==> src/rtl/mdu_iter.sv <==
// Iterative RISC-V M-extension unit: radix-2 shift-add multiplier and restoring divider, one bit per cycle.
// Optional macro MDU_EARLY_OUT_EN shortcuts divide-by-zero, signed overflow and multiply-by-zero to one BUSY cycle.
module mdu_iter #(
    parameter int XLEN = 32
) (
    input  logic            clk,
    input  logic            rst,
    input  logic            in_valid,
    output logic            in_ready,
    input  logic [2:0]      func_3,
    input  logic [XLEN-1:0] op_1,
    input  logic [XLEN-1:0] op_2,
    output logic            out_valid,
    input  logic            out_ready,
    output logic [XLEN-1:0] result,
    output logic            busy
);

    localparam int CW = $clog2(XLEN);
    localparam logic [CW-1:0] LAST = CW'(XLEN - 1);

    localparam logic [2:0] F_MUL    = 3'b000;
    localparam logic [2:0] F_MULH   = 3'b001;
    localparam logic [2:0] F_MULHSU = 3'b010;
    localparam logic [2:0] F_MULHU  = 3'b011;
    localparam logic [2:0] F_DIV    = 3'b100;
    localparam logic [2:0] F_DIVU   = 3'b101;
    localparam logic [2:0] F_REM    = 3'b110;
    localparam logic [2:0] F_REMU   = 3'b111;

    typedef enum logic [1:0] {
        S_IDLE = 2'b00,
        S_BUSY = 2'b01,
        S_DONE = 2'b10
    } state_t;

    state_t r_state;
    state_t w_state_nxt;

    logic [2:0]      r_func;
    logic [XLEN-1:0] r_hi;
    logic [XLEN-1:0] r_lo;
    logic [XLEN-1:0] r_opb;
    logic [CW-1:0]   r_cnt;
    logic            r_neg_main;
    logic            r_neg_rem;
    logic            r_early;
    logic            r_out_valid;
    logic [XLEN-1:0] r_result;

    logic            w_accept;
    logic            w_sgn_a;
    logic            w_sgn_b;
    logic            w_a_neg;
    logic            w_b_neg;
    logic [XLEN-1:0] w_a_mag;
    logic [XLEN-1:0] w_b_mag;
    logic            w_b_zero;
    logic            w_div0;
    logic            w_early;
    logic [XLEN-1:0] w_hi_ld;
    logic [XLEN-1:0] w_lo_ld;
    logic [XLEN-1:0] w_opb_ld;

    logic [XLEN:0]     w_msum;
    logic [XLEN:0]     w_dshift;
    logic [XLEN+1:0]   w_ddiff;
    logic              w_dneg;
    logic [XLEN-1:0]   w_hi_it;
    logic [XLEN-1:0]   w_lo_it;
    logic [2*XLEN-1:0] w_prod;
    logic [2*XLEN-1:0] w_prod_s;
    logic [XLEN-1:0]   w_quo_s;
    logic [XLEN-1:0]   w_rem_s;
    logic [XLEN-1:0]   w_res;

    assign w_accept = in_valid & (r_state == S_IDLE);

    // Operand signedness per opcode
    always_comb begin
        w_sgn_a = 1'b0;
        w_sgn_b = 1'b0;
        case (func_3)
            F_MULH, F_DIV, F_REM: begin
                w_sgn_a = 1'b1;
                w_sgn_b = 1'b1;
            end
            F_MULHSU: begin
                w_sgn_a = 1'b1;
                w_sgn_b = 1'b0;
            end
            default: begin
                w_sgn_a = 1'b0;
                w_sgn_b = 1'b0;
            end
        endcase
    end

    assign w_a_neg  = w_sgn_a & op_1[XLEN-1];
    assign w_b_neg  = w_sgn_b & op_2[XLEN-1];
    assign w_a_mag  = w_a_neg ? -op_1 : op_1;
    assign w_b_mag  = w_b_neg ? -op_2 : op_2;
    assign w_b_zero = (op_2 == {XLEN{1'b0}});
    assign w_div0   = func_3[2] & w_b_zero;

`ifdef MDU_EARLY_OUT_EN
    assign w_early = w_div0
                   | (w_sgn_b & func_3[2] & (op_1 == {1'b1, {(XLEN-1){1'b0}}}) & (op_2 == {XLEN{1'b1}}))
                   | (~func_3[2] & ((op_1 == {XLEN{1'b0}}) | w_b_zero));
`else
    assign w_early = 1'b0;
`endif

    // Datapath load values; early-out operations are loaded with their final magnitudes
    always_comb begin
        w_hi_ld  = {XLEN{1'b0}};
        w_lo_ld  = {XLEN{1'b0}};
        w_opb_ld = {XLEN{1'b0}};
        if (func_3[2]) begin
            w_lo_ld  = w_a_mag;
            w_opb_ld = w_b_mag;
        end else begin
            w_lo_ld  = w_b_mag;
            w_opb_ld = w_a_mag;
        end
        if (w_early && w_div0) begin
            w_hi_ld = w_a_mag;
            w_lo_ld = {XLEN{1'b1}};
        end else if (w_early && !func_3[2]) begin
            w_lo_ld = {XLEN{1'b0}};
        end else begin
            w_hi_ld = {XLEN{1'b0}};
        end
    end

    // One iteration step: hi:lo is accumulator:multiplier or remainder:dividend/quotient
    always_comb begin
        w_msum   = {1'b0, r_hi} + {1'b0, (r_lo[0] ? r_opb : {XLEN{1'b0}})};
        w_dshift = {r_hi, r_lo[XLEN-1]};
        w_ddiff  = {1'b0, w_dshift} - {2'b00, r_opb};
        w_dneg   = w_ddiff[XLEN+1] | w_ddiff[XLEN];
        if (r_func[2]) begin
            w_hi_it = w_dneg ? w_dshift[XLEN-1:0] : w_ddiff[XLEN-1:0];
            w_lo_it = {r_lo[XLEN-2:0], ~w_dneg};
        end else begin
            w_hi_it = w_msum[XLEN:1];
            w_lo_it = {w_msum[0], r_lo[XLEN-1:1]};
        end
    end

    // Sign correction and result selection
    always_comb begin
        w_prod   = {r_hi, r_lo};
        w_prod_s = r_neg_main ? -w_prod : w_prod;
        w_quo_s  = r_neg_main ? -r_lo : r_lo;
        w_rem_s  = r_neg_rem ? -r_hi : r_hi;
        case (r_func)
            F_MUL:                    w_res = w_prod_s[XLEN-1:0];
            F_MULH, F_MULHSU, F_MULHU: w_res = w_prod_s[2*XLEN-1:XLEN];
            F_DIV, F_DIVU:            w_res = w_quo_s;
            F_REM, F_REMU:            w_res = w_rem_s;
            default:                  w_res = {XLEN{1'b0}};
        endcase
    end

    // FSM state register
    always_ff @(posedge clk) begin
        if (rst) begin
            r_state <= S_IDLE;
        end else begin
            r_state <= w_state_nxt;
        end
    end

    // FSM next-state logic; DONE releases only after the result has been presented
    always_comb begin
        w_state_nxt = r_state;
        case (r_state)
            S_IDLE: begin
                if (in_valid) w_state_nxt = S_BUSY;
                else          w_state_nxt = S_IDLE;
            end
            S_BUSY: begin
                if (r_early || (r_cnt == LAST)) w_state_nxt = S_DONE;
                else                           w_state_nxt = S_BUSY;
            end
            S_DONE: begin
                if (r_out_valid && out_ready) w_state_nxt = S_IDLE;
                else                          w_state_nxt = S_DONE;
            end
            default: w_state_nxt = S_IDLE;
        endcase
    end

    // FSM output decode
    always_comb begin
        in_ready = 1'b0;
        busy     = 1'b0;
        case (r_state)
            S_IDLE:  begin in_ready = 1'b1; busy = 1'b0; end
            S_BUSY:  begin in_ready = 1'b0; busy = 1'b1; end
            S_DONE:  begin in_ready = 1'b0; busy = 1'b1; end
            default: begin in_ready = 1'b0; busy = 1'b0; end
        endcase
    end

    // Datapath registers, iteration counter and registered result
    always_ff @(posedge clk) begin
        if (rst) begin
            r_func      <= 3'b000;
            r_hi        <= {XLEN{1'b0}};
            r_lo        <= {XLEN{1'b0}};
            r_opb       <= {XLEN{1'b0}};
            r_cnt       <= {CW{1'b0}};
            r_neg_main  <= 1'b0;
            r_neg_rem   <= 1'b0;
            r_early     <= 1'b0;
            r_out_valid <= 1'b0;
            r_result    <= {XLEN{1'b0}};
        end else begin
            case (r_state)
                S_IDLE: begin
                    if (w_accept) begin
                        r_func     <= func_3;
                        r_hi       <= w_hi_ld;
                        r_lo       <= w_lo_ld;
                        r_opb      <= w_opb_ld;
                        r_cnt      <= {CW{1'b0}};
                        r_neg_main <= (w_a_neg ^ w_b_neg) & ~w_div0;
                        r_neg_rem  <= w_a_neg;
                        r_early    <= w_early;
                    end
                end
                S_BUSY: begin
                    if (!r_early) begin
                        r_hi  <= w_hi_it;
                        r_lo  <= w_lo_it;
                        r_cnt <= r_cnt + CW'(1);
                    end
                end
                S_DONE: begin
                    if (!r_out_valid) begin
                        r_result    <= w_res;
                        r_out_valid <= 1'b1;
                    end else if (out_ready) begin
                        r_out_valid <= 1'b0;
                    end
                end
                default: r_out_valid <= 1'b0;
            endcase
        end
    end

    assign out_valid = r_out_valid;
    assign result    = r_result;

endmodule

==> config.mk <==
export PLATFORM = asap7
export DESIGN_NAME = mdu_iter
export DESIGN_NICKNAME = d
export VERILOG_FILES = /design/src/rtl/mdu_iter.sv
export SDC_FILE = /design/constraint.sdc
export NUM_CORES = 1
export LEC_CHECK = 0
export BUFFER_PORTS_ARGS = -buffer_cell BUFx2_ASAP7_75t_R
export CAP_MARGIN = 20
export CORE_MARGIN = 2
export CORE_UTILIZATION = 60
export CORNER = WC
export CTS_BUF_LIST = BUFx4_ASAP7_75t_R BUFx8_ASAP7_75t_R
export CTS_CLUSTER_DIAMETER = 30
export DETAILED_ROUTE_END_ITERATION = 6
export MAX_ROUTING_LAYER = M5
export PLACE_DENSITY = 0.8
export SLEW_MARGIN = 10
export SYNTH_ARGS = -nofsm -noshare
export SYNTH_HDL_FRONTEND = slang
export SYNTH_SLANG_ARGS = --single-unit
==> constraint.sdc <==
# times in ps, capacitances in fF
create_clock -name clk -period 2490 [get_ports clk]
set_input_delay 124.5 -clock clk [delete_from_list [all_inputs] [get_ports clk]]
set_output_delay 124.5 -clock clk [all_outputs]
set_load 0.5 [all_outputs]
# --- Word level (Yosys, flattened, before mapping) ---
# Index checks and enable logic that the tools add are counted.
classes:
  n_bitwise: 10
  eq_ne: 15
  muxes: 29
  addsub: 8
  n_reduce_logical: 15
op_table:
  columns: ["cell", "count"]
  rows:
  - ["$mux W32", 12]
  - ["$neg A32 Y32", 4]
  - ["$pmux W32 S2", 2]
  - ["$pmux W32 S4", 1]
  - ["$mux W64", 1]
  - ["$neg A64 Y64", 1]
  - ["$sub A33 B32 Y34", 1]
  - ["$add A32 B32 Y33", 1]
  - ["$logic_not A32 Y1", 1]
  - ["$eq A3 B3 Y1 const B", 6]
  - ["$pmux W5 S2", 1]
  - ["$eq A3 B2 Y1 const B", 3]
  - ["$reduce_or A2 Y1", 4]
  - ["$mux W1", 7]
  - ["$eq A3 B1 Y1 const B", 2]
  - ["$pmux W2 S3", 1]
  - ["$reduce_and A2 Y1", 3]
  - ["$reduce_or A3 Y1", 2]
  - ["$add A5 B1 Y5 const B", 1]
  - ["$and A1 B1 Y1", 5]
  - ["$eq A5 B5 Y1 const B", 1]
  - ["$mux W5", 1]
  - ["$mux W2", 2]
  - ["$reduce_or A4 Y1", 1]
  - ["11 further kinds", 13]
word_totals:
  output_inout_bits: 35
  ff_bits: 141

# --- Longest topological paths before layout ---
# Gate-level depths: netlist of run 1.
depth:
  word_depth: 8
  depth_mapped: 19
  depth_no_buf: 12

# --- Worst setup path before layout of run 1 ---
# Ideal clock, no wire load.
synth_timing:
  kind: "register to register"
  start: "reg r_lo[0]"
  end: "reg r_hi[19]"
  path_slack_ps: 1491.3
  setup_ps: 8.5
  n_path_buf: 7
  stages_incl_launch_ff: 20
  arrival_ps: 990.2
  synth_period_minus_slack_ps: 998.7
  cell_sequence: "DFFHQNx1 BUFx2 BUFx2 BUFx2 BUFx2 BUFx2 BUFx2 OR2x2 FAx1 INVx1 OA21x2 OA21x2 OA211x2 OA211x2 OR3x1 NAND2x1 XOR2x2 AO22x1 OA211x2 BUFx2"
synth_via:
  elab_chain_cells: 4
synth_lines:
  columns: ["element", "line_no", "text"]
  rows:
  - ["from (decl)", "42", "logic [XLEN-1:0] r_lo;"]
  - ["from (signal assigned)", "212", "r_lo <= {XLEN{1'b0}};"]
  - ["from (signal assigned)", "226", "r_lo <= w_lo_ld;"]
  - ["from (signal assigned)", "237", "r_lo <= w_lo_it;"]
  - ["$mux W32", "138", "w_msum = {1'b0, r_hi} + {1'b0, (r_lo[0] ? r_opb : {XLEN{1'b0}})};"]
  - ["$add A32 B32 Y33", "138", null]
  - ["$mux W32", "142", "if (r_func[2]) begin"]
  - ["$pmux W32 S2", "221", "case (r_state)"]
  - ["to (signal assigned)", "211", "r_hi <= {XLEN{1'b0}};"]
  - ["to (signal assigned)", "225", "r_hi <= w_hi_ld;"]
  - ["to (signal assigned)", "236", "r_hi <= w_hi_it;"]
  - ["to (decl)", "41", "logic [XLEN-1:0] r_hi;"]
# No other way between the ends.
# A chain may end at the register's enable or synchronous reset.

# --- Worst setup path in the final report of run 1 ---
layout_timing:
  start: "reg r_lo[0]"
  end: "reg r_hi[28]"
# The elaborated chain is that of the path after synthesis.

==> run summary, run 1 <==
asr flop ratio synth: 0%
routed vias: 23000
HP Class: primary input to register
TritonCTS Buffers: 17
Seq pwr share: 31.1%
Ys Warns: 1
total power: 207 µW
storage element area: 41.2 µm²
static leakage: 3.63 µW
Die ar.: 642 µm²
Fin. Hold Viols: 0
DR iter-0 viols: 667
Psw: 78.0 µW
setup TNS: 0 ps
clock network power share: 21.6%
Mapped Cells: 2364
CTS resizes: 0
vias in the first global route: 19200
gr usage total: 17.8%
final wirelength: 7710 µm
synth cell count leaders: BUFx2, XNOR2x2, AO21x1
average size of a mapped cell: 0.116 µm²
crit start category: register
top cells by area, synth: DFFHQNx1, XNOR2x2, BUFx2
sw frac: 37.7%
Initial Util: 60.9%
Die Span Y: 25.3 µm
nets@finish: 2342
most frequent cell after synthesis: BUFx2
internal power: 125 µW
end of the critical path: r_hi[28]
CP startpoint: r_lo[0]
first-pass GRT wire length: 11200 µm
Area Growth Syn to Fin: 0.513%
top cell type's share of synthesized area: 15.1%
slew margin rel.: 9.76%
GP Congestion: 0.769
largest net degree at the start of global routing: 83
Worst Skew: 8.20 ps
CORE AREA: 448 µm²
# port buffers: 105
worst-margin pin slew: 289 ps
Synth Net Count: 2437
routed len/inst: 3.16 µm
r2r setup slk: 1581 ps
Crit. End Element: register
antenna fix cells: 0
number of H-tree levels: 4
first drt pass iteration count: 7
num ports: 106
CTS Buffer Depth: 2
final setup vio count: 0
fraction of layout cells with a size suffix above 1: 46.0%
Setup Fix Bufs, Post-CTS: 0
Comb pwr share: 47.3%
RSZ-0062 raised after global routing: false
GR Overflow Total: 0
# rows: 78
cell area power density: 754 nW/µm²
Synth Cell Area: 273 µm²
CP max FO: 81
area of the multi-input gates: 207 µm²
Vias per Instance: 9.45
Setup Crit Path Kind: register to register
CTS tree: built
R2R Path End: r_hi[28]
Die Wd: 25.3 µm
number of synthesized register bits: 141
layout filler cell count: 2279
Main synth FF type: DFFHQNx1
DRC Markers: 0
fin util: 61.3%
worst reg2reg path depth: 11
Hold Buf Count CTS: 0
critical path data arrival time: 983 ps
clock-pin slew on the worst setup and hold paths: 27 ps
Max Fclk: 1100 MHz
worst vdd ir: 654 µV
total clock sinks: 141
Final Max Tran Viols: 0
Crit Reg-Reg Startpoint: r_lo[0]
later-pin clock latency in the skew report: 97 ps
run status: finished, final reports clean
post-layout min period: 909 ps
root buf cell: BUFx8
max-cap violations: 0
Yosys cell types: 48
period utilisation layout: 36.5%
DP Wirelength: 5950 µm
sequential element share of the synthesized area: 15.1%
ANT nets after route: 0
post-synth top area cell: DFFHQNx1
CP required: 2564 ps
==> routing by layer <==
layer  wire length (µm)  part of all wire (%)  global-route usage (%)
M3                 3780                    49                    28.5
M2                 2430                    32                    30.4
M5                  212                   2.8                    2.69
M4                 1290                    17                    4.81
M6                    0                     0                       -
M7                    0                     0                       -
==> cell type report <==
cell class | count | share of cell area (%)
multi-input cells | 1823 | 75.3
flip-flops and latches | 141 | 15.0
repair buffers | 149 | 4.04
inverters | 137 | 2.21
well taps | 156 | 1.66
clock buffers | 17 | 1.08
clock inverters | 15 | 0.733
==> critical path, stage by stage (launching register included) <==
cell	delay, ps
DFFHQNx3	107
BUFx6f	92
INVx2	144
NAND2x1	57
AOI22x1	39
AO32x1	71
AO221x1	70
AO32x1	67
AO21x1	47
AO32x1	52
XOR2x2	53
AO221x1	35
==> worst min-delay path by stage <==
| stage | slack [ps] | startpoint | cells after the start | to |
|---|---|---|---|---|
| 6_report | 83 | func_3[1] | 2 | r_func[1] |
| 5_1_grt | 81 | func_3[1] | 2 | r_func[1] |
| 4_1_cts | 81 | func_3[1] | 2 | r_func[1] |
| 3_5_place_dp | 111 | r_cnt[4] | 2 | r_cnt[4] |
| 3_3_place_gp | 108 | r_cnt[4] | 2 | r_cnt[4] |
| 2_1_floorplan | 104 | r_lo[24] | 1 | r_lo[24] |
==> power groups by stage <==
stage	clock [µW]	sequential, µW	combinational (µW)
2_1_floorplan	0	61.4	88.4
3_3_place_gp	0	65.7	95.1
3_5_place_dp	0	65.8	95.9
4_1_cts	44.4	64.0	96.1
5_1_grt	46.1	64.4	100
6_report	44.8	64.3	97.9
==> sequential cells by signal, indices dropped and copies added (netlist names) <==
| name | count |
|---|---|
| r_neg_main | 1 |
| out_valid | 1 |
| r_func | 3 |
| r_neg_rem | 1 |
| r_cnt | 5 |
| r_hi | 32 |
| r_lo | 32 |
| r_state | 2 |
| r_opb | 32 |
| result | 32 |
==> cell families after synthesis <==
kind of cell	count (synthesis)	synth area share, %
compound gates	754	32.2
xor+xnor	281	16.5
fa+ha+maj	35	1.74
buf+inv	400	9.30
flops	141	15.1
simple gates	753	25.2
==> per-stage QoR <==
stage | worst slack (ps) | area, µm² | std cells | hold slack [ps]
6_report | 1581 | 274 | 2438 | 83.4
5_1_grt | 1582 | 274 | 2438 | 81.3
4_1_cts | 1621 | 274 | 2438 | 80.7
3_5_place_dp | 1625 | 269 | 2406 | 111
3_3_place_gp | 1633 | 269 | 2406 | 108
2_1_floorplan | 1491 | 273 | 2364 | 104
==> cells in the final DEF (no fill, tap or decap), types with 15 or more instances in the layout <==
cell type,synthesis,layout
BUFx8,0,17
XOR2x2,61,61
OA31x2,15,15
OA21x2,116,116
AO32x1,42,42
AND2x2,157,157
AND3x1,78,78
AOI211x1,20,20
AO221x1,56,56
OR2x2,68,68
OAI21x1,37,37
NAND2x1,137,137
DFFHQNx1,141,137
OR3x1,87,87
NOR2x1,116,116
BUFx2,259,143
AO22x1,20,20
AND5x1,15,15
AND4x1,42,42
OA211x2,158,158
INVx1,136,133
AO21x1,208,208
OR4x1,26,26
AOI21x1,30,30
MAJx2,33,33
XNOR2x2,219,219
No activity file was read; power rests on OpenSTA's default activity.
==> run 2: changes to the inputs <==
Settings changed: ABC_AREA set to 1, CORE_UTILIZATION 60 to 58, PLACE_DENSITY 0.8 to 0.81.
Clock period 2490 ps to 780 ps, I/O delays scaled along.
==> run summary, run 2 <==
run status: finished, final reports clean
final setup vio count: 0 (unchanged)
hold path cells: 4 (+2)
Setup Fix Bufs, Post-CTS: 0 (unchanged)
clock network power share: 20.2% (-1.4 points)
Synth Net Count: 2852 (+17%)
final wirelength: 8410 µm (+9.1%)
# rows: 83 (+6.4%)
root buf cell: BUFx8
GP Congestion: 0.763 (-0.69%)
Fin. Hold Viols: 0 (unchanged)
worst reg2reg path depth: 16 (+5)
Final WS setup: 66.9 ps (-1514 ps)
R2R Path End: r_hi[5]
Max Fclk: 1400 MHz (+27%)
crit start category: register
Final Max Tran Viols: 0 (unchanged)
total clock sinks: 141 (unchanged)
worst-margin pin slew: 253 ps (-35.3 ps)
GR Overflow Total: 0 (unchanged)
max-cap violations: 0 (unchanged)
number of H-tree levels: 4 (unchanged)
worst vdd ir: 1330 µV (+100%)
largest net degree at the start of global routing: 63 (-24%)
top cells by area, synth: DFFHQNx1, AOI21x1, OAI21x1
Place WS: 85.4 ps (-1540 ps)
Die Wd: 26.7 µm (+5.3%)
post-synth top area cell: DFFHQNx1
first-pass GRT wire length: 12600 µm (+12%)
CTS Buffer Depth: 2 (unchanged)
RSZ-0062 raised after global routing: false
Vias per Instance: 8.34 (-12%)
Ys Warns: 1 (unchanged)
Comb pwr share: 51.5% (+4.2 points)
TritonCTS Buffers: 17 (unchanged)
vias in the first global route: 22400 (+17%)
Mapped Cells: 2779 (+18%)
Seq pwr share: 28.3% (-2.8 points)
CP required: 851 ps (-1712 ps)
first drt pass iteration count: 6 (-1)
gr usage total: 18.4% (+0.56 points)
# port buffers: 105 (unchanged)
critical path data arrival time: 785 ps (-198 ps)
total power: 728 µW (+250%)
later-pin clock latency in the skew report: 102 ps (+5 ps)
nets@finish: 2873 (+23%)
average size of a mapped cell: 0.107 µm² (-7.1%)
static leakage: 3.95 µW (+8.7%)
sequential element share of the synthesized area: 13.8% (-1.3 points)
period utilisation layout: 91.4% (+55 points)
Crit. End Element: register
CTS tree: built
setup TNS: 0 ps (unchanged)
M3 wire len: 4030 µm (+6.6%)
hold-critical path endpoint: r_opb[23]
Initial Util: 59.0% (-2.0 points)
asr flop ratio synth: 0% (unchanged)
Hold Worst Slack: 7.90 ps (-75.5 ps)
cell area power density: 2370 nW/µm² (+210%)
routed wl M4: 1240 µm (-3.5%)
CP max FO: 16 (-80%)
routed len/inst: 2.82 µm (-11%)
Worst Skew: 8.54 ps (+0.339 ps)
most frequent cell after synthesis: INVx1
Area Growth Syn to Fin: 2.83%
antenna fix cells: 0 (unchanged)
r2r setup slk: 67 ps (-1514 ps)
commonest non-fill, non-tap cell in the layout: INVx1
clock-pin slew on the worst setup and hold paths: 26 ps (about the same)
fraction of layout cells with a size suffix above 1: 24.7% (-21 points)
internal power: 406 µW (+220%)
CTS resizes: 0 (unchanged)
Yosys cell types: 46 (-4.2%)
DP Wirelength: 6870 µm (+16%)
synth cell count leaders: INVx1, NOR2x1, NAND2x1
Die ar.: 712 µm² (+11%)
num ports: 106 (unchanged)
Setup Crit Path Kind: register to register
Main synth FF type: DFFHQNx1
Crit Reg-Reg Startpoint: r_opb[0]
slew margin rel.: 20.8% (+11 points)
routed length on M2: 2690 µm (+11%)
layout filler cell count: 2587 (+14%)
sw frac: 43.7% (+6.0 points)
DR iter-0 viols: 505 (-24%)
most frequent cells in the layout: INVx1, NOR2x1, NAND2x1
number of synthesized register bits: 141 (unchanged)
post-layout min period: 713 ps (-196 ps)
Synth Cell Area: 298 µm² (+9.2%)
hold path startpoint: op_2[23]
HP Class: primary input to register
top cell type's share of synthesized area: 13.8% (-1.3 points)
Die Span Y: 26.7 µm (+5.3%)
routed vias: 24800 (+7.8%)
DRC Markers: 0 (unchanged)
ANT nets after route: 0 (unchanged)
Psw: 318 µW (+310%)
CORE AREA: 506 µm² (+13%)
run 2: cell types whose count changed after synthesis, sizes merged, moves of 40 or more:
cell   previous run  this run
AND2            159       110
AO221            56         1
AO32             42         2
AOI21            30       286
BUF             263       169
INV             137       349
NAND2           137       304
NOR2            116       319
OA211           158        13
OAI21            37       259
OR2              68        14
XNOR2           219        38
XOR2             62       131
run 2: kinds of logic after synthesis:
logic type | synth area share, %
adder cells (fa/ha/maj) | 0.137
flip-flops | 13.8
XOR/XNOR | 9.09
AND/OR/NAND/NOR | 30.7
AO/OA/AOI/OAI | 36.1
buffers and inverters | 10.2
run 2: worst max-delay path, cell delays in order, from the launching register on:
cell	delay, ps
DFFHQNx1	93
INVx1	41
NAND2x1	30
INVx1	31
FAx1	35
INVx1	45
NOR2x1	30
OAI21x1	29
OAI21x1	33
AOI21x1	42
OAI21x1	29
XOR2x2	84
BUFx6f	59
NOR2x1	28
NOR2x1	25
OAI21x1	18
AOI21x1	24
run 2: layout make-up:
cell class / instances / area, µm² / share of cell area [%]
well taps: 166 / 4.84 / 1.58
repair buffers: 171 / 13.1 / 4.28
multi-input cells: 2120 / 227 / 73.9
clock buffers: 20 / 3.43 / 1.12
inverters: 349 / 15.9 / 5.19
flip-flops and latches: 141 / 41.2 / 13.4
clock inverters: 12 / 1.46 / 0.475
run 2: per-stage QoR:
step	cells	area (µm²)	util (%)
5_1_grt	2979	307	60.6
2_1_floorplan	2779	298	-
3_3_place_gp	2942	301	59.6
6_report	2979	307	60.6
4_1_cts	2979	307	60.6
3_5_place_dp	2942	301	59.6
run 2: what timing repair did:
| item | in CTS | in global routing |
|---|---|---|
| endpoints found under the hold margin | 11 | 0 |
| hold buffers | 5 | 0 |
| setup endpoints to repair | 0 | 0 |
run 2: power groups by stage:
stage	clock [µW]	combinational [µW]	sequential [µW]
floorplan	0	333	197
global placement	0	363	211
detailed placement	0	367	211
CTS	146	369	205
global route	152	386	207
finish	147	375	206
run 2: layer usage:
metal | part of all wire (%) | GRT usage, %
M4 | 15 | 5.10
M3 | 48 | 28.5
M2 | 32 | 30.1
M7 | 0 | -
M5 | 5.4 | 5.17
M6 | 0 | -
run 2: how the worst max path moves through the flow:
stage,slack (ps),start,endpoint,cells after the start
2_1_floorplan,160,r_lo[31],r_hi[27],16
3_3_place_gp,106,r_opb[0],r_hi[5],16
3_5_place_dp,85,r_opb[0],r_hi[5],16
4_1_cts,80,r_opb[0],r_hi[5],16
5_1_grt,44,r_opb[0],r_hi[2],16
6_report,67,r_opb[0],r_hi[5],16
==> run 3: changes to the inputs <==
Settings changed: CELL_PAD_IN_SITES_DETAIL_PLACEMENT set to 1, CELL_PAD_IN_SITES_GLOBAL_PLACEMENT set to 2, CORE_UTILIZATION 58 to 37, PLACE_DENSITY 0.81 to not set, PLACE_DENSITY_LB_ADDON set to 0.1.
==> run summary, run 3 (synthesized netlist as in run 2, its figures left out) <==
CP max FO: 19 (+3)
GR Overflow Total: 0 (unchanged)
Non-Filler Instances: 3105 (+4.2%)
Area Growth Syn to Fin: 5.33%
M4 Resource Use GR: 2.35% (-2.7 points)
Vias per Instance: 8.05 (-3.4%)
hold path startpoint: op_2[26]
post-layout min period: 725 ps (+12.3 ps)
HP Class: primary input to register
CTS Buffer Depth: 2 (unchanged)
CTS tree: built
M3 usage: 24.6% (-3.9 points)
Initial Util: 37.5% (-21 points)
largest net degree at the start of global routing: 60 (-4.8%)
commonest non-fill, non-tap cell in the layout: INVx1
DP Wirelength: 8620 µm (+25%)
gr usage total: 15.3% (-3.1 points)
run status: finished, final reports clean
# rows: 104 (+25%)
CORE AREA: 795 µm² (+57%)
CP required: 854 ps (+2 ps)
DR iter-0 viols: 340 (-33%)
root buf cell: BUFx8
Seq pwr share: 26.7% (-1.6 points)
worst-margin pin slew: 252 ps (-1.78 ps)
fraction of layout cells with a size suffix above 1: 25.6% (+0.82 points)
Crit path largest cell delay: 96 ps (+3 ps)
Crit. End Element: register
r2r setup slk: 55 ps (-12 ps)
Worst Skew: 11.4 ps (+2.85 ps)
CP Cell Sequence: INVx1, NAND2x1, INVx1, FAx1, INVx1, NOR2x1, OAI21x1, OAI21x1, AOI21x1, OAI21x1, XOR2x2, BUFx6f, OAI21x1, NOR2x1, OAI21x1, AOI21x1
RSZ-0062 raised after global routing: false
total power: 763 µW (+4.8%)
most frequent cells in the layout: INVx1, NOR2x1, NAND2x1
TritonCTS Buffers: 17 (unchanged)
routed vias: 25000 (+0.65%)
cell area power density: 2430 nW/µm² (+2.3%)
total clock sinks: 141 (unchanged)
first drt pass iteration count: 6 (unchanged)
worst reg2reg path depth: 16 (unchanged)
slew margin rel.: 21.4% (+0.56 points)
Hold Buf Count CTS: 7 (+2)
final setup vio count: 0 (unchanged)
grt peak-use layer: M2
later-pin clock latency in the skew report: 106 ps (+4 ps)
clock-pin slew on the worst setup and hold paths: 32 ps (+6 ps)
final wirelength: 10400 µm (+24%)
Comb pwr share: 50.8% (-0.7 points)
hold-critical path endpoint: r_opb[26]
Final Max Tran Viols: 0 (unchanged)
most used cell, CP: OAI21x1
num ports: 106 (unchanged)
vias in the first global route: 22500 (+0.31%)
DRC Markers: 0 (unchanged)
GP Congestion: 0.699 (-8.4%)
R2R Path End: r_hi[8]
period utilisation layout: 93.0% (+1.6 points)
design area: 314 µm² (+2.4%)
first-pass GRT wire length: 14800 µm (+18%)
Psw: 350 µW (+10%)
worst vdd ir: 1300 µV (-2.6%)
Max Fclk: 1380 MHz (-1.7%)
Die ar.: 1050 µm² (+47%)
CTS resizes: 0 (unchanged)
internal power: 408 µW (+0.69%)
clock network power share: 22.5% (+2.3 points)
number of H-tree levels: 4 (unchanged)
antenna fix cells: 0 (unchanged)
Setup Crit Path Kind: register to register
Setup Fix Bufs, Post-CTS: 0 (unchanged)
nets@finish: 2904 (+1.1%)
Fin. Hold Viols: 0 (unchanged)
Crit Reg-Reg Startpoint: r_opb[0]
crit start category: register
Die Span Y: 32.4 µm (+21%)
sw frac: 45.9% (+2.2 points)
Slowest cell on crit path: XOR2x2
Die Wd: 32.4 µm (+21%)
# port buffers: 105 (unchanged)
Hold Worst Slack: 9.38 ps (+1.48 ps)
critical path data arrival time: 799 ps (+14 ps)
placed cell areas: 306 µm² (+1.7%)
ANT nets after route: 0 (unchanged)
M2 GRT Util: 28.4% (-1.7 points)
static leakage: 4.02 µW (+1.8%)
routed len/inst: 3.37 µm (+19%)
dpl cells: 3066 (+4.2%)
max-cap violations: 0 (unchanged)
setup TNS: 0 ps (unchanged)
hold path cells: 5 (+1)
==> run 3: cell count changes in the layout (fill, tap and decap cells not counted), moves of 3 or more <==
cell	previous run	this run
CKINVDCx10	0	3
BUFx2	155	184
CKINVDCx8	0	4
INVx2	31	27
==> run 3: power groups by stage <==
stage          clock, µW  sequential [µW]  combinational [µW]
2_1_floorplan          0              197                 333
3_3_place_gp           0              209                 382
3_5_place_dp           0              209                 384
4_1_cts              172              203                 385
5_1_grt              179              204                 403
6_report             172              203                 388
==> run 3: worst max-delay path by stage <==
stage,start,to,slack [ps],cells past startpoint
3_5_place_dp,r_opb[0],r_hi[18],69,16
3_3_place_gp,r_opb[0],r_hi[8],76,16
4_1_cts,r_opb[0],r_hi[8],60,16
2_1_floorplan,r_lo[31],r_hi[27],160,16
5_1_grt,r_opb[0],r_hi[8],16,16
6_report,r_opb[0],r_hi[8],55,16
==> run 3: routing by layer <==
layer,vias to the layer above,wire length (µm)
M2,14500,4520
M1,9268,-
M5,0,116
M4,92,641
M7,-,0
M3,1122,5170
M6,0,0
==> run 3: cell type report <==
class                      count  area (µm²)
inverter                     349        15.9
sequential                   141        41.2
clock buffer                  17        2.97
tap                          261        7.61
fill                        5269         480
timing repair buffer         202        15.5
multi-input combinational   2120         227
clock inverter                15        4.24
==> run 3: worst max-delay path, delay by kind of cell (launching register included) <==
family                     cells  cell delay (ps)
and+or+nand+nor                3               81
buffers and inverters          4              176
adders and majority gates      1               32
AOI/OAI and AO/OA              7              207
xor gates and xnor gates       1               96
DFF                            1               93
==> run 3: stage by stage <==
step,setup slack [ps],utilization (%)
3_3_place_gp,75.9,38.6
6_report,54.6,39.5
5_1_grt,16.4,39.5
2_1_floorplan,160,-
4_1_cts,60.1,39.5
3_5_place_dp,68.6,38.6
